`src/rtl/mem_wb_pipe_reg_pkg.sv`:
```
// Shared types and constants for the MEM/WB pipeline register and its skid buffer.
package mem_wb_pipe_reg_pkg;

    localparam int unsigned WORD_LEN_DEF      = 32;
    localparam int unsigned REG_FILE_ADDR_LEN = 5;

    typedef enum logic [1:0] {
        StEmpty = 2'd0,
        StOne   = 2'd1,
        StFull  = 2'd2
    } skid_state_e;

    // Payload layout at default widths; the top packs in the same field order.
    typedef struct packed {
        logic                         wb_en;
        logic                         mem_r_en;
        logic [REG_FILE_ADDR_LEN-1:0] dest;
        logic [WORD_LEN_DEF-1:0]      alu_res;
        logic [WORD_LEN_DEF-1:0]      mem_val;
    } mem_wb_payload_t;

    function automatic int unsigned payload_width(input int unsigned word_len,
                                                  input int unsigned addr_len);
        return 2 + addr_len + 2 * word_len;
    endfunction

endpackage

```
`src/rtl/pipe_skid_buf.sv`:
```
// Generic width-parametrised valid/ready register with a one-entry skid slot.
module pipe_skid_buf
    import mem_wb_pipe_reg_pkg::*;
#(
    parameter int unsigned WIDTH = 8
) (
    input  logic             clk,
    input  logic             rst,
    input  logic             flush,
    input  logic             in_valid,
    output logic             in_ready,
    input  logic [WIDTH-1:0] in_data,
    output logic             out_valid,
    input  logic             out_ready,
    output logic [WIDTH-1:0] out_data
);

    skid_state_e      state_q, state_d;
    logic [WIDTH-1:0] main_q, main_d;
    logic [WIDTH-1:0] skid_q, skid_d;
    logic             in_ready_q;
    logic             accept, drain;

    assign in_ready  = in_ready_q;
    assign out_valid = (state_q != StEmpty);
    assign out_data  = main_q;
    assign accept    = in_valid & in_ready_q;
    assign drain     = out_valid & out_ready;

    always_comb begin
        state_d = state_q;
        main_d  = main_q;
        skid_d  = skid_q;
        if (flush) begin
            // Payload registers keep their contents; only the state forgets them.
            state_d = StEmpty;
        end else begin
            unique case (state_q)
                StEmpty: begin
                    if (accept) begin
                        main_d  = in_data;
                        state_d = StOne;
                    end
                end
                StOne: begin
                    if (accept && drain) begin
                        main_d = in_data;
                    end else if (accept) begin
                        skid_d  = in_data;
                        state_d = StFull;
                    end else if (drain) begin
                        state_d = StEmpty;
                    end
                end
                StFull: begin
                    if (drain) begin
                        main_d  = skid_q;
                        state_d = StOne;
                    end
                end
                default: state_d = StEmpty;
            endcase
        end
    end

    always_ff @(posedge clk or negedge rst) begin
        if (!rst) begin
            state_q    <= StEmpty;
            main_q     <= '0;
            skid_q     <= '0;
            in_ready_q <= 1'b1;
        end else begin
            state_q    <= state_d;
            main_q     <= main_d;
            skid_q     <= skid_d;
            in_ready_q <= (state_d != StFull);
        end
    end

endmodule

```
`src/rtl/mem_wb_pipe_reg.sv`:
```
// MEM->WB pipeline register with skid buffer, flush, dest-zero squash and write-back mux.
// Optional forwarding outputs are enabled by defining MEMWB_BYPASS_EN.
module mem_wb_pipe_reg
    import mem_wb_pipe_reg_pkg::*;
#(
    parameter int unsigned WORD_LEN         = WORD_LEN_DEF,
    parameter int unsigned REG_ADDR_LEN     = REG_FILE_ADDR_LEN,
    parameter bit          ZERO_DEST_SQUASH = 1'b1
) (
    input  logic                    clk,
    input  logic                    rst,
    input  logic                    in_valid,
    output logic                    in_ready,
    input  logic                    in_wb_en,
    input  logic                    in_mem_r_en,
    input  logic [WORD_LEN-1:0]     in_alu_res,
    input  logic [WORD_LEN-1:0]     in_mem_val,
    input  logic [REG_ADDR_LEN-1:0] in_dest,
    input  logic                    flush,
    output logic                    out_valid,
    input  logic                    out_ready,
    output logic                    out_wb_en,
    output logic                    out_mem_r_en,
    output logic [WORD_LEN-1:0]     out_alu_res,
    output logic [WORD_LEN-1:0]     out_mem_val,
    output logic [REG_ADDR_LEN-1:0] out_dest,
`ifdef MEMWB_BYPASS_EN
    output logic                    byp_valid,
    output logic [REG_ADDR_LEN-1:0] byp_dest,
    output logic [WORD_LEN-1:0]     byp_value,
`endif
    output logic [WORD_LEN-1:0]     wb_value
);

    localparam int unsigned PAYLOAD_W = payload_width(WORD_LEN, REG_ADDR_LEN);

    logic [PAYLOAD_W-1:0] in_payload;
    logic [PAYLOAD_W-1:0] out_payload;
    logic                 held_wb_en;
    logic                 dest_squash;

    assign in_payload = {in_wb_en, in_mem_r_en, in_dest, in_alu_res, in_mem_val};

    pipe_skid_buf #(
        .WIDTH(PAYLOAD_W)
    ) u_skid (
        .clk      (clk),
        .rst      (rst),
        .flush    (flush),
        .in_valid (in_valid),
        .in_ready (in_ready),
        .in_data  (in_payload),
        .out_valid(out_valid),
        .out_ready(out_ready),
        .out_data (out_payload)
    );

    assign {held_wb_en, out_mem_r_en, out_dest, out_alu_res, out_mem_val} = out_payload;

    // r0 is hardwired, so a write to it is dropped but the entry still retires.
    assign dest_squash = ZERO_DEST_SQUASH && (out_dest == '0);
    assign out_wb_en   = out_valid & held_wb_en & ~dest_squash;
    assign wb_value    = out_mem_r_en ? out_mem_val : out_alu_res;

`ifdef MEMWB_BYPASS_EN
    assign byp_valid = out_valid & out_wb_en;
    assign byp_dest  = out_dest;
    assign byp_value = wb_value;
`endif

endmodule

```
`config.mk`:
```
export PLATFORM = ihp-sg13g2
export DESIGN_NAME = mem_wb_pipe_reg
export DESIGN_NICKNAME = d
export VERILOG_FILES = /design/src/rtl/mem_wb_pipe_reg_pkg.sv /design/src/rtl/pipe_skid_buf.sv /design/src/rtl/mem_wb_pipe_reg.sv
export SDC_FILE = /design/constraint.sdc
export NUM_CORES = 1
export LEC_CHECK = 0
export ABC_AREA = 0
export BUFFER_PORTS_ARGS = -buffer_cell sg13g2_buf_2
export CAP_MARGIN = 20
export CORE_MARGIN = 22
export CORE_UTILIZATION = 30
export CTS_BUF_LIST = sg13g2_buf_4 sg13g2_buf_8 sg13g2_buf_16
export CTS_CLUSTER_DIAMETER = 80
export DETAILED_ROUTE_END_ITERATION = 8
export GPL_ROUTABILITY_DRIVEN = 0
export HOLD_SLACK_MARGIN = 0.12
export SETUP_SLACK_MARGIN = 0.3
export SLEW_MARGIN = 40
export SYNTH_ARGS = -nofsm -noshare
export SYNTH_HDL_FRONTEND = slang
export SYNTH_SLANG_ARGS = --single-unit
```
`constraint.sdc`:
```
create_clock -name clk -period 1.2 [get_ports clk]
set_input_delay 0.06 -clock clk [delete_from_list [all_inputs] [get_ports clk]]
set_output_delay 0.06 -clock clk [all_outputs]
set_load 0.01 [all_outputs]
```
==> results of run 1 <==
## metal layers
| metal | GRT usage [%] | vias to the layer above |
|---|---|---|
| Metal3 | 9.78 | 17 |
| Metal1 | - | 2494 |
| Metal2 | 13.7 | 2157 |
| Metal5 | 0 | - |
| Metal4 | 0.0339 | 0 |
## layout make-up
| class | instances | area [sq um] |
|---|---|---|
| inverters | 1 | 5.44 |
| fillers | 2457 | 25100 |
| clock buffers | 49 | 1500 |
| flip-flops and latches | 145 | 7120 |
| clock inverters | 15 | 81.6 |
| repair buffers | 359 | 5020 |
| multi-input cells | 265 | 4710 |
## worst min-delay path: stages
cell and delay [ps]:
buf_2 60, nand2b_2 40, buf_2 100, o21ai_1 70, nand2b_1 50, a21oi_1 60
## sequential cells by signal, summed over array words and instances (netlist names)
register,flops
u_skid.in_ready,1
u_skid.skid_q,71
u_skid.state_q,2
u_skid.out_data,71
## timing repair
action	CTS	global route
gates resized for setup	89	26
hold endpoints to repair	168	5
setup buffers	21	6
setup endpoints to repair	179	183
pin swaps	5	4
cloned	0	0
## cell usage in the layout, fill, tap and decap left out, drive strengths merged
cell type / count
nand3b: 1
dfrbpq: 145
a21oi: 2
dlygate4sd3: 74
inv: 16
nand2: 2
nand2b: 5
mux2: 246
nor2b: 1
buf: 334
o21ai: 2
or3: 1
or2: 2
nor4: 1
and3: 1
nor3: 1
## where the power goes
group / internal [mW] / switching (mW)
Sequential: 8.16 / 0.508
Clock: 3.99 / 1.79
Combinational: 2.01 / 1.04
Total: 14.2 / 3.34
## stage by stage
step / instance area (sq um) / hold slack (ps) / utilization [%] / setup WS (ps)
CTS: 18100 / 47.4 / 41.6 / 22.6
global route: 18400 / 55.7 / 42.4 / -30.0
floorplan: 13200 / 113 / - / 200
finish: 18400 / 91.9 / 42.4 / 41.8
detailed placement: 14300 / 217 / 32.8 / -49.0
global placement: 14300 / 213 / 32.8 / -25.1
## worst min path at each step
stage | slack [ps] | startpoint | end
global route | 60 | flush | u_skid.out_data[46]
global placement | 210 | flush | u_skid.state_q[0]
floorplan | 110 | flush | u_skid.state_q[0]
CTS | 50 | in_valid | u_skid.state_q[0]
finish | 90 | in_valid | u_skid.state_q[0]
detailed placement | 220 | flush | u_skid.state_q[0]
## logic make-up (layout without fill, tap and decap cells)
group           after synthesis  after routing
simple gates                 15             15
mux                         246            246
compound gates                4              4
buf+inv                      99            424
flops                       145            145
==> qor.yml, run 1 <==
synthesis:
  yosysUniqueCellTypes: 22
  synthTopCellsByCount: "mux2_1, dfrbpq_1, buf_1, mux2_2, buf_16"
  ys_warn_count: 1
  synthDominantCellAreaShare_pct: 54.0
  synth_comb_area_leader: "multiplexers"
  netlist_area_sq_um: 13200
  synth-seq-area-share_pct: 54.0
  synthXorXnorAreaFrac_pct: 0
  yosys.area_share.simple_pct: 1.17
  yosysMostFrequentCell: "mux2_1"
  synth-compound-area-share_pct: 0.317
  synth-seq-cells: 145
  synth_top_cell_by_area: "dfrbpq_1"
  muxShareOfSynthArea_pct: 34.1
  synth_area_leaders: "dfrbpq_1, mux2_1, buf_16"
  ys.flop_type: "dfrbpq_1"
  syn_inst: 509
  syn-mean-instance-area_sq_um: 25.8
  syn-num-nets: 585
floorplan:
  tap-cell-count: 0
  ioPinCount: 181
  core.rowCount: 55
  initial_utilization_pct: 30.2
  core_sq_um: 43500
  die_w_um: 253
  chipHeight_um: 253
  dieArea_sq_um: 64200
global_route:
  grt_max_degree: 17
  overflow: 0
  track_usage_pct: 5.78
  grt_pass1_vias: 5507
  antenna_found_initial: 0
  grt_pass1_wl_mm: 41.7
run:
  drv_cap: 0
clock_network:
  cts_buffer_depth: 3
  cts_max_level: 5
  clkTransAtPathRegs_ps: 30
  ctsHoldBuffers: 74
  cts_tree: "done"
  cts_sinks: 145
  clockRootBuffer: "buf_8"
  cts_buffers: 49
  clk_latency_ps: 380
worst_setup_path:
  crit_chain: "nand2b_2 > or3_1 > a21oi_2 > buf_2 > buf_16 > buf_16 > buf_16 > mux2_2"
  crit_cells: 8
  cp-endpoint: "u_skid.out_data[49]"
  crit_path_end_kind: "flip-flop"
  crit_required_ps: 1470
  slowest_delay_ps: 180
  r2r_setup_slack_ps: 40
  cp_top_family: "buffers and inverters"
  critPathSlowestCell: "dfrbpq_1"
  r2r_start: "u_skid.in_ready"
  startpoint_type: "flip-flop"
  worstSetupPathType: "flip-flop to flip-flop"
  path_max_fanout: 6
  crit_buf_inv: 4
  r2r_cells: 8
  arrival_ps: 1420
  worst_path_most_repeated_cell: "buf_16"
  crit_start: "u_skid.in_ready"
  rr_endpoint: "u_skid.out_data[49]"
status:
  status: "finished with violations"
  violations: "max-fanout violations"
route:
  wl_metal4_um: 94
  metal2_length_mm: 14.6
  firstDrtPassIters: 4
  viasPerCell: 5.60
  ant_nets: 0
  wl_metal3_mm: 12.9
  drc: 0
  dr.first_iter.drc_count: 117
  vias: 4668
  top_layer: "Metal4"
  wl_mm: 27.5
  wl_per_cell_um: 33.0
sta:
  worstMarginPinSlew_ps: 242
  slew_violations: 0
  setup-violations-final: 0
  finalSetupTns_ps: 0
  rsz0062_at_grt: "true"
  fin_crit_sh_pct: 96.5
  slew_headroom_pct: 90.3
  hold_viol: 0
  max_freq_mhz: 863
  drv_fanout: 1
  fin_skew_ps: 13.3
  fin_crit_ps: 1160
power_and_ir_drop:
  power_density_nw_per_um2: 949
  power_mw: 17.5
  p_leak_nw: 1770
  peakVddDrop_v: 0.00884
cells_and_area:
  diodes: 0
  finalNetCount: 897
  stdcell_count: 834
  areaGrowthSynthToFinish_pct: 40.2
  layout-drive-gt1-share_pct: 39.9
worst_hold_path:
  hold_path.class: "primary input to flip-flop"
  whs_path_depth: 6
place:
  dp.cells: 669
  io_buffers: 180
  place.detailed.hpwl_mm: 19.9
Note: power is estimated with default switching activity, not from simulation.
==> inputs of run 2 (changes only) <==
==> constraint.sdc (replaced) <==
create_clock -name clk -period 1.09 [get_ports clk]
set_input_delay 0.0545 -clock clk [delete_from_list [all_inputs] [get_ports clk]]
set_output_delay 0.0545 -clock clk [all_outputs]
set_load 0.01 [all_outputs]
==> run 2 against run 1 <==
Against the previous run:
- first-iteration DRC count grew 14%
- flip-flop and latch count is the same
- non-clock buffer count grew 11
- via count shrank 0.64%
- core utilization grew 0.55 points
- highest routed layer unchanged
- die area is the same
- fmax grew 2.1%
- clock power grew 10%
- register-to-register slack lost 90 ps
- largest power group unchanged
- the run ends with max-fanout violations, negative setup slack unresolved
- clock-buffer cell count is the same
- critical path depth grew 1
- wire length shrank 1.7%
==> qor.yml, run 2 (synthesized netlist as in run 1, its figures left out) <==
route:
  ant_nets: 0  # unchanged
  metal2_length_mm: 14.4  # -1.5%
  top_layer: "Metal4"
  dr.first_iter.drc_count: 133  # +14%
  wl_per_cell_um: 32.0  # -3.0%
  firstDrtPassIters: 4  # unchanged
  drc: 0  # unchanged
  viasPerCell: 5.49  # -1.9%
  vias: 4638  # -0.64%
  wl_metal3_mm: 12.6  # -2.3%
  wl_mm: 27.0  # -1.7%
  wl_metal4_um: 120  # +28%
clock_network:
  clkTransAtPathRegs_ps: 30  # about the same
  clk_latency_ps: 370  # about the same
  clockRootBuffer: "buf_8"
  cts_buffer_depth: 3  # unchanged
  cts_tree: "done"
  cts_max_level: 5  # unchanged
  cts_buffers: 49  # unchanged
  cts_sinks: 145  # unchanged
power_and_ir_drop:
  power_density_nw_per_um2: 1030  # +8.9%
  power_mw: 19.3  # +10%
  p_leak_nw: 1760  # -0.67%
  peakVddDrop_v: 0.0122  # +39%
global_route:
  overflow: 0  # unchanged
  grt_max_degree: 17  # unchanged
  grt_pass1_vias: 5404  # -1.9%
  grt_pass1_wl_mm: 40.9  # -1.9%
  antenna_found_initial: 0  # unchanged
  track_usage_pct: 5.63  # -0.15 points
sta:
  hold_viol: 0  # unchanged
  setup-violations-final: 108  # +108
  slew_violations: 0  # unchanged
  fin_crit_ps: 1130  # -23.5 ps
  fin_skew_ps: 7.08  # -6.23 ps
  rsz0062_at_grt: "true"
  worst_slack_ps: -44.8  # -86.5 ps
  fin_crit_sh_pct: 104  # +7.6 points
  worstMarginPinSlew_ps: 227  # -14.6 ps
  max_freq_mhz: 881  # +2.1%
  drv_fanout: 1  # unchanged
  slew_headroom_pct: 90.9  # +0.58 points
cells_and_area:
  fin_util_pct: 42.9  # +0.55 points
  final_area_sq_um: 18700  # +1.3%
  layout-drive-gt1-share_pct: 42.1  # +2.2 points
  multiInputGateArea_sq_um: 4720  # +0.12%
  fillers: 2454  # -0.12%
  stdcell_count: 845  # +1.3%
  finalNetCount: 908  # +1.2%
  final_cell_mix: "mux2_1, buf_2, dfrbpq_1"
  final_common_cell: "mux2_1"
  areaGrowthSynthToFinish_pct: 42.0
  diodes: 0  # unchanged
  seqCellArea_sq_um: 7160  # +0.48%
floorplan:
  tap-cell-count: 0  # unchanged
  die_w_um: 253  # unchanged
  core_sq_um: 43500  # unchanged
  core.rowCount: 55  # unchanged
  dieArea_sq_um: 64200  # unchanged
  ioPinCount: 181  # unchanged
  chipHeight_um: 253  # unchanged
  initial_utilization_pct: 30.2  # unchanged
worst_hold_path:
  hold_path.class: "primary input to flip-flop"
  min_from: "flush"
  worstHoldEndpoint: "u_skid.out_data[0]"
  whs_path_depth: 5  # -1
status:
  violations: "max-fanout violations, negative setup slack"
  status: "finished with violations"
worst_setup_path:
  arrival_ps: 1380  # -40 ps
  rr_endpoint: "u_skid.skid_q[66]"
  crit_required_ps: 1330  # -140 ps
  r2r_setup_slack_ps: -40  # -90 ps
  r2r_start: "u_skid.in_ready"
  crit_path_end_kind: "flip-flop"
  startpoint_type: "flip-flop"
  r2r_cells: 9  # +1
  worstSetupPathType: "flip-flop to flip-flop"
  path_max_fanout: 8  # +2
place:
  dpl_cell_area_sq_um: 14500  # +1.5%
  place.detailed.hpwl_mm: 19.7  # -0.81%
  io_buffers: 180  # unchanged
  dp.cells: 679  # +1.5%
  place_ws_ps: -54.6  # -5.62 ps
run:
  drv_cap: 0  # unchanged
==> run 2: layout make-up <==
type	count	area share, %
Clock inverter	15	0.437
Multi-Input combinational cell	265	25.2
Timing Repair Buffer	370	27.9
Inverter	1	0.0291
Sequential cell	145	38.3
Clock buffer	49	8.05
==> run 2: worst max-delay path: stages, from the launching register on <==
cell and delay [ps]:
dfrbpq_2 180, nand2b_2 110, buf_1 70, buf_2 80
nor3_2 70, nand2_2 70, buf_2 100, buf_16 100
buf_8 90, mux2_1 140
==> run 2: worst max-delay path by stage <==
stage | slack (ps) | cells after the start | startpoint | to
after floorplan | 90 | 6 | u_skid.in_ready | u_skid.out_data[32]
after global placement | -40 | 6 | u_skid.in_ready | u_skid.out_data[26]
after detailed placement | -50 | 6 | u_skid.in_ready | u_skid.out_data[59]
after CTS | -30 | 4 | u_skid.out_data[69] | wb_value[15]
after global routing | -130 | 9 | u_skid.in_ready | u_skid.skid_q[21]
final | -40 | 9 | u_skid.in_ready | u_skid.skid_q[66]
==> run 2: metrics by stage <==
step | TNS [ps] | hold WS (ps)
floorplan | 0 | 107
global placement | -1070 | 217
detailed placement | -1570 | 216
CTS | -791 | 113
global route | -13020 | 122
finish | -1810 | 135
==> run 2: timing repair <==
item,in CTS,in global routing
hold buffers,74,0
pin swaps,3,7
endpoints found under the setup margin,183,203
setup buffers,14,14
cloned,0,0
hold endpoints to repair,152,0
resized for setup,81,43
==> run 2: power breakdown <==
group          switching [mW]  internal [mW]
clock                    1.98           4.39
sequential              0.572           9.02
combinational            1.14           2.21
total                    3.68           15.6
==> run 2: routing by layer <==
metal / track usage (%) / up-vias
Metal5: 0 / -
Metal4: 0.0271 / 0
Metal3: 9.66 / 22
Metal2: 13.2 / 2100
Metal1: - / 2516
==> inputs of run 3 (changes only) <==
--- a/config.mk
+++ b/config.mk
@@ -8,13 +8,14 @@
 export ABC_AREA = 0
 export BUFFER_PORTS_ARGS = -buffer_cell sg13g2_buf_2
 export CAP_MARGIN = 20
+export CORE_ASPECT_RATIO = 0.6
 export CORE_MARGIN = 22
 export CORE_UTILIZATION = 30
 export CTS_BUF_LIST = sg13g2_buf_4 sg13g2_buf_8 sg13g2_buf_16
 export CTS_CLUSTER_DIAMETER = 80
 export DETAILED_ROUTE_END_ITERATION = 8
 export GPL_ROUTABILITY_DRIVEN = 0
-export HOLD_SLACK_MARGIN = 0.12
+export HOLD_SLACK_MARGIN = 0.1
 export SETUP_SLACK_MARGIN = 0.3
 export SLEW_MARGIN = 40
 export SYNTH_ARGS = -nofsm -noshare
==> run 3 against run 2 <==
Against the previous run:
- the run still ends with max-fanout violations, negative setup slack unresolved
- worst hold slack worse by 38 ps
- clock power about the same
- non-clock buffer count fell by 18
- power barely moved
- sequential share of layout area up 1.3 points
- critical path depth is 3 lower
- sequential power up 0.4%
- combinational power hardly changed
- via count is 0.37% higher
- critical endpoint is now u_skid.out_data[35]
==> qor.yml, run 3 (synthesized netlist as in run 1, its figures left out) <==
status:
  status: "finished with violations"
  violations: "max-fanout violations, negative setup slack"
place:
  place.detailed.hpwl_mm: 21.7  # +10%
  io_buffers: 180  # unchanged
  place_ws_ps: -27.7  # +26.9 ps
clock_network:
  clk_latency_ps: 370  # about the same
  clockRootBuffer: "buf_8"
  ctsHoldBuffers: 74  # unchanged
  cts_max_level: 5  # unchanged
  cts_tree: "done"
  cts_buffer_depth: 3  # unchanged
  cts_buffers: 49  # unchanged
  cts_sinks: 145  # unchanged
  clkTransAtPathRegs_ps: 30  # about the same
cells_and_area:
  areaGrowthSynthToFinish_pct: 37.8
  fillers: 2477  # +0.94%
  finalNetCount: 890  # -2.0%
  final_common_cell: "mux2_1"
  layout-drive-gt1-share_pct: 44.1  # +2.0 points
  diodes: 0  # unchanged
  final_cell_mix: "mux2_1, buf_2, dfrbpq_1"
worst_setup_path:
  crit_required_ps: 1340  # about the same
  arrival_ps: 1380  # about the same
  r2r_setup_slack_ps: -40  # about the same
  crit_path_end_kind: "flip-flop"
  path_max_fanout: 8  # unchanged
  startpoint_type: "flip-flop"
  worstSetupPathType: "flip-flop to flip-flop"
route:
  wl_per_cell_um: 34.6  # +8.2%
  dr.first_iter.drc_count: 132  # -0.75%
  firstDrtPassIters: 4  # unchanged
  viasPerCell: 5.63  # +2.6%
  wl_mm: 28.6  # +5.9%
  ant_nets: 0  # unchanged
  drc: 0  # unchanged
  vias: 4655  # +0.37%
floorplan:
  die_w_um: 314  # +24%
  ioPinCount: 181  # unchanged
  initial_utilization_pct: 30.7  # +0.43 points
  dieArea_sq_um: 64800  # +0.94%
  core_sq_um: 42900  # -1.4%
  core.rowCount: 42  # -24%
  chipHeight_um: 206  # -19%
  tap-cell-count: 0  # unchanged
global_route:
  grt_pass1_wl_mm: 42.0  # +2.6%
  track_usage_pct: 5.83  # +0.20 points
  overflow: 0  # unchanged
  grt_max_degree: 17  # unchanged
  grt_pass1_vias: 5551  # +2.7%
  antenna_found_initial: 0  # unchanged
sta:
  slew_violations: 0  # unchanged
  fin_crit_sh_pct: 104  # -0.22 points
  drv_fanout: 1  # unchanged
  fin_crit_ps: 1130  # -2.36 ps
  worst_slack_ps: -42.4  # +2.36 ps
  slew_headroom_pct: 90.6  # -0.30 points
  fin_skew_ps: 7.95  # +0.872 ps
  max_freq_mhz: 883  # +0.21%
  hold_viol: 0  # unchanged
  rsz0062_at_grt: "true"
  worstMarginPinSlew_ps: 235  # +7.56 ps
  setup-violations-final: 65  # -40%
power_and_ir_drop:
  p_leak_nw: 1740  # -1.2%
  peakVddDrop_v: 0.0139  # +14%
  power_mw: 19.3  # about the same
  power_density_nw_per_um2: 1070  # +3.1%
run:
  drv_cap: 0  # unchanged
worst_hold_path:
  hold_path.class: "primary input to flip-flop"
-- run 3: cell count changes in the layout (fill, tap and decap cells not counted), sizes merged --
cell  change
buf      -18
-- run 3: final cells by class --
type	instances	area [sq um]	area share [%]
multi-input combinational	265	4720	26.0
timing repair buffer	352	4640	25.6
clock inverter	15	81.6	0.450
clock buffer	49	1500	8.30
sequential	145	7180	39.6
inverter	1	7.26	0.0400
-- run 3: path summary, 6_finish.rpt --
check | startpoint | to | cells past startpoint
max | u_skid.state_q[0] | u_skid.out_data[35] | 6
min | flush | u_skid.out_data[69] | 4
max reg2reg | u_skid.state_q[0] | u_skid.out_data[35] | 6
min reg2reg | u_skid.skid_q[66] | u_skid.skid_q[66] | 1
max in group asynchronous | rst | u_skid.out_data[12] | 5
min in group asynchronous | rst | u_skid.out_data[46] | 4
-- run 3: routing by layer --
layer	wire [um]	part of all wire (%)	global-route usage, %
Metal5	0	0	0
Metal2	13600	47	11.9
Metal3	15000	52	11.4
Metal4	23	0.080	0
-- run 3: worst max-delay path: stages, from the launching register on --
cell      delay (ps)
dfrbpq_2         190
nor2b_2           90
or3_1            160
a21oi_2          160
buf_8            150
buf_8             90
mux2_2           170
-- run 3: timing repair --
action / CTS / global route
pin swaps: 4 / 3
gates cloned: 0 / 0
endpoints found under the hold margin: 166 / 3
setup endpoints to repair: 187 / 224
setup buffers: 10 / 6
resized for setup: 48 / 54
-- run 3: power by group --
| group | internal, mW | switching, mW |
|---|---|---|
| Clock | 4.39 | 1.96 |
| Combinational | 2.18 | 1.15 |
| Sequential | 9.05 | 0.588 |
-- run 3: per-stage QoR --
stage               TNS (ps)  hold slack (ps)  std cells  cell area, sq um  utilization (%)
global placement       -3.61              227        673             14500             33.9
global route           -8200             79.4        827             18100             42.3
floorplan                  0              107        509             13200                -
detailed placement      -343              225        673             14500             33.9
CTS                    -1620             72.1        821             17800             41.6
finish                  -938             96.8        827             18100             42.3
